==> config.mk <==
export PLATFORM = asap7
export DESIGN_NAME = if_network_sched
export DESIGN_NICKNAME = d
export VERILOG_FILES = /design/src/rtl/if_network_sched.sv
export SDC_FILE = /design/constraint.sdc
export NUM_CORES = 1
export LEC_CHECK = 0
export BUFFER_PORTS_ARGS = -buffer_cell BUFx4_ASAP7_75t_R
export CAP_MARGIN = 20
export CORE_MARGIN = 1
export CORE_UTILIZATION = 45
export CORNER = WC
export DETAILED_ROUTE_END_ITERATION = 8
export PLACE_DENSITY_LB_ADDON = 0.2
export SYNTH_ARGS = -nofsm -noshare
export SYNTH_HDL_FRONTEND = slang
export SYNTH_SLANG_ARGS = --single-unit
==> constraint.sdc <==
# times in ps, capacitances in fF
create_clock -name clk -period 420 [get_ports clk]
set_input_delay 0 -clock clk [delete_from_list [all_inputs] [get_ports clk]]
set_output_delay 0 -clock clk [all_outputs]
set_load 1 [all_outputs]
==> src/rtl/if_network_sched.sv <==
// if_network_sched: timestep scheduler that runs one spike pattern through an integrate-and-fire network and counts output spikes
// Build option: define IF_NETWORK_SCHED_WINNER_EN to add the winner/winner_valid outputs and their comparator.
// Ports:
//   clk, rst              clock; asynchronous active-low reset
//   start, sample_in      host request and spike pattern, accepted only in IDLE
//   abort                 cancel the sample in CLEAR/RUN/DRAIN and return to IDLE
//   busy, done            high outside IDLE; one-cycle pulse when spike_count is final
//   net_rst               active-high network reset (IDLE, CLEAR, DONE)
//   net_spike_in          latched pattern during RUN, zero otherwise
//   net_spike_out         output neuron spikes from the network
//   spike_count           saturating per-neuron counts, neuron k at [k*CNT_WIDTH +: CNT_WIDTH]
//   step_idx              RUN step 1..NUM_STEPS, 0 outside RUN
//   winner, winner_valid  (option) lowest index holding the largest count; that count is nonzero
module if_network_sched #(
  parameter int NUM_INPUTS   = 4,
  parameter int NUM_OUTPUTS  = 1,
  parameter int NUM_STEPS    = 16,
  parameter int CLEAR_CYCLES = 2,
  parameter int DRAIN_CYCLES = 3,
  parameter int CNT_WIDTH    = 8,
  localparam int SW = $clog2(NUM_STEPS + 1),
  localparam int WW = NUM_OUTPUTS > 1 ? $clog2(NUM_OUTPUTS) : 1
) (
  input  logic                             clk,
  input  logic                             rst,
  input  logic                             start,
  input  logic [NUM_INPUTS-1:0]            sample_in,
  input  logic                             abort,
  output logic                             busy,
  output logic                             done,
  output logic                             net_rst,
  output logic [NUM_INPUTS-1:0]            net_spike_in,
  input  logic [NUM_OUTPUTS-1:0]           net_spike_out,
  output logic [NUM_OUTPUTS*CNT_WIDTH-1:0] spike_count,
  output logic [SW-1:0]                    step_idx
`ifdef IF_NETWORK_SCHED_WINNER_EN
  ,
  output logic [WW-1:0]                    winner,
  output logic                             winner_valid
`endif
);
  localparam int MAXC = CLEAR_CYCLES > DRAIN_CYCLES ? CLEAR_CYCLES : DRAIN_CYCLES;
  localparam int PW = $clog2(MAXC + 1);
  typedef enum logic [2:0] {S_IDLE, S_CLEAR, S_RUN, S_DRAIN, S_DONE} state_t;
  state_t                           state_q, state_d;
  logic [PW-1:0]                    cnt_q, cnt_d;
  logic [SW-1:0]                    step_q, step_d;
  logic [NUM_INPUTS-1:0]            sample_q, sample_d, spike_in_q;
  logic [NUM_OUTPUTS*CNT_WIDTH-1:0] count_q, count_d;
  logic                             done_q;
  logic                             counting;
  assign busy         = state_q != S_IDLE;
  assign net_rst      = state_q == S_IDLE || state_q == S_CLEAR || state_q == S_DONE;
  assign counting     = state_q == S_RUN || state_q == S_DRAIN;
  assign done         = done_q;
  assign net_spike_in = spike_in_q;
  assign spike_count  = count_q;
  assign step_idx     = step_q;
  // cnt_q times CLEAR and DRAIN; step_q doubles as the RUN timer and is zero elsewhere
  always_comb begin
    state_d  = state_q;
    cnt_d    = '0;
    step_d   = '0;
    sample_d = sample_q;
    count_d  = count_q;
    for (int k = 0; k < NUM_OUTPUTS; k++)
      if (counting && net_spike_out[k] && count_q[k*CNT_WIDTH +: CNT_WIDTH] != '1)
        count_d[k*CNT_WIDTH +: CNT_WIDTH] = count_q[k*CNT_WIDTH +: CNT_WIDTH] + 1'b1;
    case (state_q)
      S_IDLE:
        if (start) begin
          state_d  = S_CLEAR;
          sample_d = sample_in;
          count_d  = '0;
        end
      S_CLEAR:
        if (cnt_q == PW'(CLEAR_CYCLES - 1)) begin
          state_d = S_RUN;
          step_d  = SW'(1);
        end else
          cnt_d = cnt_q + 1'b1;
      S_RUN:
        if (step_q == SW'(NUM_STEPS))
          state_d = DRAIN_CYCLES == 0 ? S_DONE : S_DRAIN;
        else
          step_d = step_q + 1'b1;
      S_DRAIN:
        if (cnt_q == PW'(DRAIN_CYCLES - 1))
          state_d = S_DONE;
        else
          cnt_d = cnt_q + 1'b1;
      default: state_d = S_IDLE;
    endcase
    // abort wins over sequencing but keeps this cycle's count update
    if (abort && (counting || state_q == S_CLEAR)) begin
      state_d = S_IDLE;
      cnt_d   = '0;
      step_d  = '0;
    end
  end
  always_ff @(posedge clk or negedge rst) begin
    if (!rst) begin
      state_q    <= S_IDLE;
      cnt_q      <= '0;
      step_q     <= '0;
      sample_q   <= '0;
      count_q    <= '0;
      done_q     <= 1'b0;
      spike_in_q <= '0;
    end else begin
      state_q    <= state_d;
      cnt_q      <= cnt_d;
      step_q     <= step_d;
      sample_q   <= sample_d;
      count_q    <= count_d;
      done_q     <= state_d == S_DONE;
      spike_in_q <= state_d == S_RUN ? sample_d : '0;
    end
  end
`ifdef IF_NETWORK_SCHED_WINNER_EN
  logic [WW-1:0]        win_d, winner_q;
  logic [CNT_WIDTH-1:0] best;
  logic                 winner_valid_q;
  // strict > keeps the lowest index on ties; evaluated on the final counts entering DONE
  always_comb begin
    win_d = '0;
    best  = count_d[CNT_WIDTH-1:0];
    for (int k = 1; k < NUM_OUTPUTS; k++)
      if (count_d[k*CNT_WIDTH +: CNT_WIDTH] > best) begin
        best  = count_d[k*CNT_WIDTH +: CNT_WIDTH];
        win_d = WW'(k);
      end
  end
  always_ff @(posedge clk or negedge rst) begin
    if (!rst) begin
      winner_q       <= '0;
      winner_valid_q <= 1'b0;
    end else if (state_q == S_IDLE && start) begin
      winner_q       <= '0;
      winner_valid_q <= 1'b0;
    end else if (state_d == S_DONE) begin
      winner_q       <= win_d;
      winner_valid_q <= best != '0;
    end
  end
  assign winner       = winner_q;
  assign winner_valid = winner_valid_q;
`endif
endmodule

==> run metrics, run 1 <==
placer congestion estimate approximately 0.5; master cell of the clock root buffer BUFx2; dominant combinational cell family by area after synthesis simple AND/OR/NAND/NOR gates; RSZ-0062 raised after global routing false; Post-Syn Instances roughly 150; GRT Resource Usage Total between 6 and 7%; Worst path top cell family by delay simple AND/OR/NAND/NOR gates; critical path class reg2reg; count of buffers added by post-CTS timing repair for setup 0; FF-to-FF path depth 4; clock sink total 26; Min-Delay Path Class in2reg; initial standard-cell utilization of the core approximately 47%; adder-cell area share of the yosys netlist 0%; Ys Warns 1; worst path arrival time 428 ps; maximum clock path buffer count 2; DRC violation count after routing 0; maximum cell stage delay along the critical path 114 ps; launching element type of the critical path flop; clk_skew roughly 7.3 ps; min cycle time layout approximately 380 ps; Routed WL per cell 1.47 um; Die X-Extent ~8.7 um; end of the worst register-to-register path spike_count[7]; CP Max Fanout 6; library cell contributing the largest single delay on the critical path DFFASRHQNx1; Worst R2R Setup Slack about 44 ps; Slew HR between 40% and 50%; clock-pin slew on the worst setup and hold paths 65 ps; switching part of the total 34.8%; total inserted antenna cells 0; height of the die 8.72 um; worst path bufs/invs 0; worst reg2reg path startpoint spike_count[4]; unique cell type count in the Yosys netlist 30; DRC violation total after the first TritonRoute iteration 18; number of buffers added on ports 28; nets@finish approximately 230; io pins 29; via count of the first global-routing pass approximately 1500; sequential fraction of the synthesis area approximately half; most frequent standard cell in the layout excluding fill and tap cells BUFx4; worst IR drop on VDD between 1500 and 2000 uV; status finished, final reports clean; count of max-cap constraint violations 0; Psw ~0.053 mW; global-route wire length before repair 659 um; Inserted Clock Buffers 3; source-to-sink clock delay at the later pin of the worst-skew pair approximately 74 ps; clock tree from TritonCTS done; internal power summed over all cells roughly 0.1 mW; number of pins exceeding their max-slew limit in the final report 0; average size of a mapped cell 0.140 sq um; total via count in the routed design roughly 1600; logic depth of the worst path, buffers included 4; final number of hold-violating endpoints 0; reported leakage power 317 nW; power per standard cell area about 5600 nW/um^2; crit path capture spike_count[7]; Final setup violation count 0; Mapped Area a little over 20 sq um; Crit path required time 472 ps; sum of overflow across all layers after global routing 0; count of standard-cell rows 24; Crit. Startpoint spike_count[4]; routed wire length between 300 and 400 um; pin count of the biggest net entering global routing 27; share of cells above drive strength 1 between 30% and 40%; Detailed Routing Iterations Pass 1 2; total of flip-flops plus latches after synthesis 26; vias per std cell between 5 and 6; number of nets with antenna violations after routing 0; critical-path cell list OR5x1, OR4x1, OR3x1, AOI21x1; Clock power frac a little under a fifth; core area ~43 sq um; Max H-tree Level 1; final cycle utilization of the critical path approximately nine tenths; Finished Layout Cells 264; share of the synthesized area in compound gates (AO/OA/AOI/OAI) 17.0%; post-synthesis share of cell area spent on and, or, nand and nor gates 23.7%; full die area roughly 76 sq um; kind of end point of the critical path flop; share of power burned in registers ~41%; count of placed standard cells including taps 246; Achievable Freq ~2700 MHz; Comb pwr share approximately two fifths; Least-Margin Pin Slew approximately 170 ps; HPWL reported at the end of detailed placement 294 um; commonest cells after routing, fill and taps aside BUFx4, BUFx2, DFFASRHQNx1, TIEHIx1, INVx1; area growth from synthesis to layout 33.3%; Setup TNS Final 0 ps; area share of xor/xnor cells in the synthesized design under 10%
-- tightest hold or removal path: stages --
cell and delay [ps]:
BUFx2 19, BUFx4 32, NOR2x1 32, AND3x1 33
-- cells in the mapped netlist, drive strengths merged --
library cell  instances  area [sq um]
DFFASRHQN            26          9.86
INV                  26          1.15
AND3                 10         0.889
OAI21                10          1.17
BUF                   9         0.656
OA21                  9         0.919
OR3                   9         0.787
AND2                  6         0.525
NOR2                  6         0.525
NAND2                 5         0.496
OA211                 5         0.583
AND4                  3         0.306
AO21                  3         0.262
OR2                   3         0.292
OR4                   3         0.321
AO32                  2         0.233
OR5                   2         0.233
AND5                  1         0.117
AOI211                1         0.175
AOI21                 1         0.117
NAND3                 1         0.160
NOR3                  1         0.160
TIEHI                 1        0.0437
XNOR2                 1         0.160
XOR2                  1         0.160
-- power groups by stage --
stage / registers (mW) / clock network, mW / logic [mW]
global placement: 0.0635 / 0 / 0.0580
floorplan: 0.0627 / 0 / 0.0432
finish: 0.0624 / 0.0283 / 0.0614
detailed placement: 0.0639 / 0 / 0.0588
global route: 0.0633 / 0.0308 / 0.0649
CTS: 0.0624 / 0.0289 / 0.0614
-- metrics by stage --
step                worst slack [ps]  utilization, %  hold WS (ps)  power (mW)  area, sq um
finish                          44.5            62.9          7.01       0.152         27.1
global route                    32.3            62.9          1.48       0.159         27.1
CTS                             43.6            62.9          3.64       0.153         27.1
detailed placement              48.0            59.6          25.4       0.123         25.6
global placement                51.7            59.6          25.0       0.121         25.6
floorplan                       27.7               -         -28.2       0.106         21.4
-- cell families after synthesis --
| logic type | Yosys count |
|---|---|
| xor+xnor | 2 |
| flops | 26 |
| other cells | 1 |
| buf+inv | 35 |
| compound gates | 31 |
| simple gates | 50 |
-- cell type report --
type,instances,area (sq um)
tap,48,1.40
inverter,26,1.15
timing repair buffer,51,4.53
clock buffer,4,0.394
multi-input combinational,83,8.59
sequential,26,9.86
fill,259,16.0
tie,26,1.14
-- per-layer routing --
metal	wire length, um	GRT usage, %
M6	0	0
M2	146	14.6
M4	31	1.82
M5	18	2.86
M3	191	13.2
M7	0	0
-- flip-flops by register name (all words and copies together) (netlist names) --
signal and count:
spike_count 8, step_idx 5, net_spike_in 4, sample_q 4
state_q 3, cnt_q 2
-- repair_timing --
action,CTS,global route
gates resized for setup,0,0
hold endpoints to repair,41,0
hold buffers,14,0
-- worst min-delay path by stage --
stage | cells past startpoint | startpoint | slack, ps | end
detailed placement | 1 | rst | 25 | spike_count[6]
finish | 4 | abort | 7 | step_idx[1]
floorplan | 0 | rst | -28 | cnt_q[0]
CTS | 5 | abort | 4 | state_q[0]
global placement | 1 | rst | 25 | spike_count[5]
global route | 5 | abort | 1 | state_q[0]
Note: power is estimated with default switching activity, not from simulation.
==> run 2: changes to the inputs <==
CTS_BUF_LIST = BUFx4_ASAP7_75t_R BUFx8_ASAP7_75t_R   (was not set)
==> run 2 against run 1 <==
Final area is essentially flat. Count of clock-buffer cells in the layout unchanged. Clock skew down 2.8 ps. Total power rose by 2.8%. Utilization about the same. Global-route usage down 0.067 points. Critical path depth unchanged. Hold slack worse by 6.0 ps. Via count down 0.96%.
==> run metrics, run 2 (synthesis results as in run 1) <==
Routed WL per cell 1.48 um; total inserted antenna cells 0; number of buffers added on ports 28; io pins 29; Die X-Extent around 8.7 um; Top Usage Layer GRT M2; Max H-tree Level 1; worst IR drop on VDD roughly 1600 uV; share of cells above drive strength 1 between 30% and 40%; HPWL reported at the end of detailed placement 294 um; CP Max Fanout 6; maximum clock path buffer count 2; total via count in the routed design between 1500 and 2000; master cell of the clock root buffer BUFx4; M2 Track Usage GR 14.8%; height of the die slightly below 9 um; number of nets with antenna violations after routing 0; core area 43.0 sq um; final cycle utilization of the critical path 88.9%; most frequent standard cell in the layout excluding fill and tap cells BUFx4; RSZ-0062 raised after global routing false; power per standard cell area approximately 5800 nW/um^2; nets@finish 225; count of max-cap constraint violations 0; source-to-sink clock delay at the later pin of the worst-skew pair between 70 and 80 ps; reported leakage power between 300 and 400 nW; DRC violation count after routing 0; Clock power frac roughly a fifth; Min-Delay Path Class in2async; internal power summed over all cells ~0.10 mW; vias per std cell 5.90; Least-Margin Pin Slew approximately 170 ps; clock-pin slew on the worst setup and hold paths 40 ps; DRC violation total after the first TritonRoute iteration 14; clk_skew between 4 and 5 ps; CTS resizes 0; status finished, final reports clean; count of standard-cell rows 24; critical path class reg2reg; sum of overflow across all layers after global routing 0; launching element type of the critical path flop; count of placed standard cells including taps 246; commonest cells after routing, fill and taps aside BUFx4, DFFASRHQNx1, TIEHIx1, INVx1, BUFx2; post-layout util a little over three fifths; final number of hold-violating endpoints 0; kind of end point of the critical path flop; total power of the final layout roughly 0.16 mW; Final setup violation count 0; global-route wire length before repair 656 um; initial standard-cell utilization of the core between 40% and 50%; routed wire length slightly below 400 um; max FFs per register 8; full die area approximately 76 sq um; number of pins exceeding their max-slew limit in the final report 0; Detailed Routing Iterations Pass 1 2; Inserted Clock Buffers 3; Slew HR a little under half; Finished Layout Cells between 200 and 300; min cycle time layout 373 ps; via count of the first global-routing pass approximately 1500; global-route M4 utilization around 1.8%; share of power burned in registers 39.9%; Crit path required time 471 ps; Setup TNS Final 0 ps; global-route track usage on M3 between 10% and 20%; switching part of the total around 34%; Achievable Freq ~2700 MHz; pin count of the biggest net entering global routing 27; area growth from synthesis to layout 33.4%; worst path arrival time between 400 and 500 ps; clock sink total 26; placer congestion estimate approximately 0.5; Psw about 0.053 mW; clock tree from TritonCTS done; Comb pwr share approximately two fifths; GRT Resource Usage Total ~6.6%
[run 2: cell type report]
| class | instances | area, sq um |
|---|---|---|
| Tap cell | 48 | 1.40 |
| Clock buffer | 4 | 0.481 |
| Multi-Input combinational cell | 83 | 8.59 |
| Inverter | 26 | 1.15 |
| Fill cell | 254 | 16.0 |
| Timing Repair Buffer | 50 | 4.46 |
| Tie cell | 26 | 1.14 |
| Sequential cell | 26 | 9.86 |
[run 2: power by group through the flow]
stage | clock network [mW] | registers [mW] | logic, mW
after floorplan | 0 | 0.0627 | 0.0432
final | 0.0327 | 0.0625 | 0.0612
after global placement | 0 | 0.0635 | 0.0580
after detailed placement | 0 | 0.0639 | 0.0588
after global routing | 0.0352 | 0.0633 | 0.0648
after CTS | 0.0333 | 0.0625 | 0.0613
[run 2: critical path, stage by stage, from the launching register on]
cell	delay, ps
DFFASRHQNx1	107
OR5x1	76
OR4x1	90
OR3x1	56
AOI21x1	18
[run 2: stage by stage]
stage / area (sq um) / setup WS (ps) / hold WS, ps
2_1_floorplan: 21.4 / 27.7 / -28.2
3_3_place_gp: 25.6 / 51.7 / 25.0
3_5_place_dp: 25.6 / 48.0 / 25.4
4_1_cts: 27.1 / 46.4 / 1.63
5_1_grt: 27.1 / 39.1 / 2.80
6_report: 27.1 / 46.7 / 0.966
[run 2: timing repair]
| item | in CTS | in global routing |
|---|---|---|
| hold buffers | 13 | 0 |
| setup buffers | 0 | 0 |
| endpoints found under the hold margin | 41 | 0 |
| setup endpoints to repair | 0 | 0 |
[run 2: path summary, 6_finish.rpt]
check                           slack, ps  depth (start not counted)      startpoint              to
worst min-delay path                    1                          3             rst        cnt_q[1]
worst max register to register         47                          4  spike_count[4]  spike_count[7]
worst min register to register         98                          2     sample_q[1]     sample_q[1]
max in group asynchronous             379                          3             rst     sample_q[2]
worst max-delay path                   47                          4  spike_count[4]  spike_count[7]
min in group clk                       11                          5           abort      state_q[0]
[run 2: layer usage]
metal / wire [um] / part of all wire, % / vias to the layer above
M1: - / - / 595
M2: 146 / 38 / 857
M3: 194 / 50 / 80
M4: 31 / 8.0 / 19
M5: 16 / 4.1 / 0
M6: 0 / 0 / 0
M7: 0 / 0 / -
==> run 3: changes to the inputs <==
GPL_TIMING_DRIVEN = 0   (was not set)
==> run 3 against run 2 <==
Sequential power about the same. Total power grew 0.61%. Combinational power up 1%. Critical endpoint unchanged. Largest power group unchanged. Clock power grew 1%. Sequential cell count did not move. Sequential share of layout area fell by 0.098 points. Largest cell class unchanged.
==> run metrics, run 3 (synthesis results as in run 1) <==
reported leakage power 323 nW; nets@finish 226; Min-Delay Path Class in2reg; count of buffers added by post-CTS timing repair for setup 0; sum of overflow across all layers after global routing 0; total via count in the routed design 1549; total cell area at the placement stage between 20 and 30 sq um; total inserted antenna cells 0; count of standard-cell rows 24; vias per std cell 5.87; maximum cell stage delay along the critical path roughly 130 ps; Crit path required time 473 ps; DRC violation count after routing 0; global-route wire length before repair 654 um; post-layout util between 60% and 70%; number of buffers added on ports 28; Slew HR between 40% and 50%; Setup TNS Final 0 ps; worst hold path cell count 4; critical-path cell list OR5x1, OR4x1, OR3x1, AOI21x1; GRT Resource Usage Total between 6 and 7%; Die X-Extent 8.72 um; kind of end point of the critical path flop; filler cell count roughly 240; min cycle time layout between 400 and 500 ps; M2 Track Usage GR around 15%; Routed WL per cell between 1 and 1.5 um; Inserted Clock Buffers 3; commonest cells after routing, fill and taps aside BUFx4, DFFASRHQNx1, TIEHIx1, INVx1, BUFx2; area growth from synthesis to layout 33.8%; count of max-cap constraint violations 0; number of pins exceeding their max-slew limit in the final report 0; worst path arrival time 462 ps; core area between 40 and 50 sq um; final standard cell area without fillers 27.1 sq um; critical path class reg2reg; CP Max Fanout 6; final number of hold-violating endpoints 0; clk_skew 4.84 ps; Final setup violation count 0; power per standard cell area 5800 nW/um^2; DRC violation total after the first TritonRoute iteration 36; placement-stage worst setup slack ~13 ps; Achievable Freq about 2400 MHz; max FFs per register 8; initial standard-cell utilization of the core between 40% and 50%; height of the die 8.72 um; Least-Margin Pin Slew around 180 ps; worst IR drop on VDD 1900 uV; clock-pin slew on the worst setup and hold paths approximately 40 ps; setup ws final between 10 and 15 ps; share of cells above drive strength 1 38.9%; source-to-sink clock delay at the later pin of the worst-skew pair slightly below 80 ps; FF-to-FF path depth 4; clock tree from TritonCTS done; Worst path top cell family by delay simple AND/OR/NAND/NOR gates; pin count of the biggest net entering global routing 27; master cell of the clock root buffer BUFx4; io pins 29; full die area between 70 and 80 sq um; worst path bufs/invs 0; CTS resizes 0; Top Usage Layer GRT M2; via count of the first global-routing pass between 1000 and 1500; launching element type of the critical path flop; placer congestion estimate slightly above 0.5; Max H-tree Level 1; RSZ-0062 raised after global routing false; global-route M4 utilization about 1.9%; Hold Slack ~2.3 ps; routed wire length just under 400 um; Detailed Routing Iterations Pass 1 3; library cell contributing the largest single delay on the critical path DFFASRHQNx1; maximum clock path buffer count 2; clock sink total 26; logic depth of the worst path, buffers included 4; most frequent standard cell in the layout excluding fill and tap cells BUFx4; number of nets with antenna violations after routing 0; total of hold buffers inserted after clock tree synthesis 14; final cycle utilization of the critical path a little over nine tenths; global-route track usage on M3 between 10% and 20%; status finished, final reports clean; HPWL reported at the end of detailed placement roughly 300 um
run 3: cell types whose count changed in the layout (fill, tap and decap cells not counted), sizes merged:
| cell | change |
|---|---|
| BUF | +1 |
run 3: path summary, 6_finish.rpt:
path                           startpoint             end  slack (ps)
hold / removal                      start  spike_count[7]           2
setup / recovery           spike_count[0]  spike_count[7]          12
hold reg to reg            spike_count[7]  spike_count[7]          98
setup reg to reg           spike_count[0]  spike_count[7]          12
min in group asynchronous             rst  spike_count[5]          21
max in group asynchronous             rst     step_idx[0]         355
run 3: power breakdown:
| part | internal (mW) | switching, mW |
|---|---|---|
| Sequential | 0.0541 | 0.00833 |
| Combinational | 0.0329 | 0.0286 |
| Clock | 0.0164 | 0.0167 |
| Total | 0.103 | 0.0536 |
run 3: final cells by class:
cell class	instances	area, sq um	area share, %
tap	48	1.40	5.16
inverter	26	1.15	4.24
tie	26	1.14	4.19
multi-input combinational	83	8.59	31.6
sequential	26	9.86	36.3
clock buffer	4	0.481	1.77
timing repair buffer	42	3.88	14.3
buffer	9	0.656	2.42
run 3: metrics by stage:
stage | instances | total power, mW
floorplan | 170 | 0.106
global placement | 246 | 0.122
detailed placement | 246 | 0.123
CTS | 264 | 0.158
global route | 264 | 0.164
finish | 264 | 0.157
run 3: tightest hold or removal path, stage by stage:
cell and delay [ps]:
BUFx4 28, NAND2x1 35, NOR2x1 30, AOI21x1 15
run 3: per-layer routing:
layer | vias to the layer above | wire, um
M1 | 597 | -
M2 | 846 | 149
M3 | 86 | 196
M7 | - | 0
M5 | 0 | 15
M4 | 20 | 31
M6 | 0 | 0
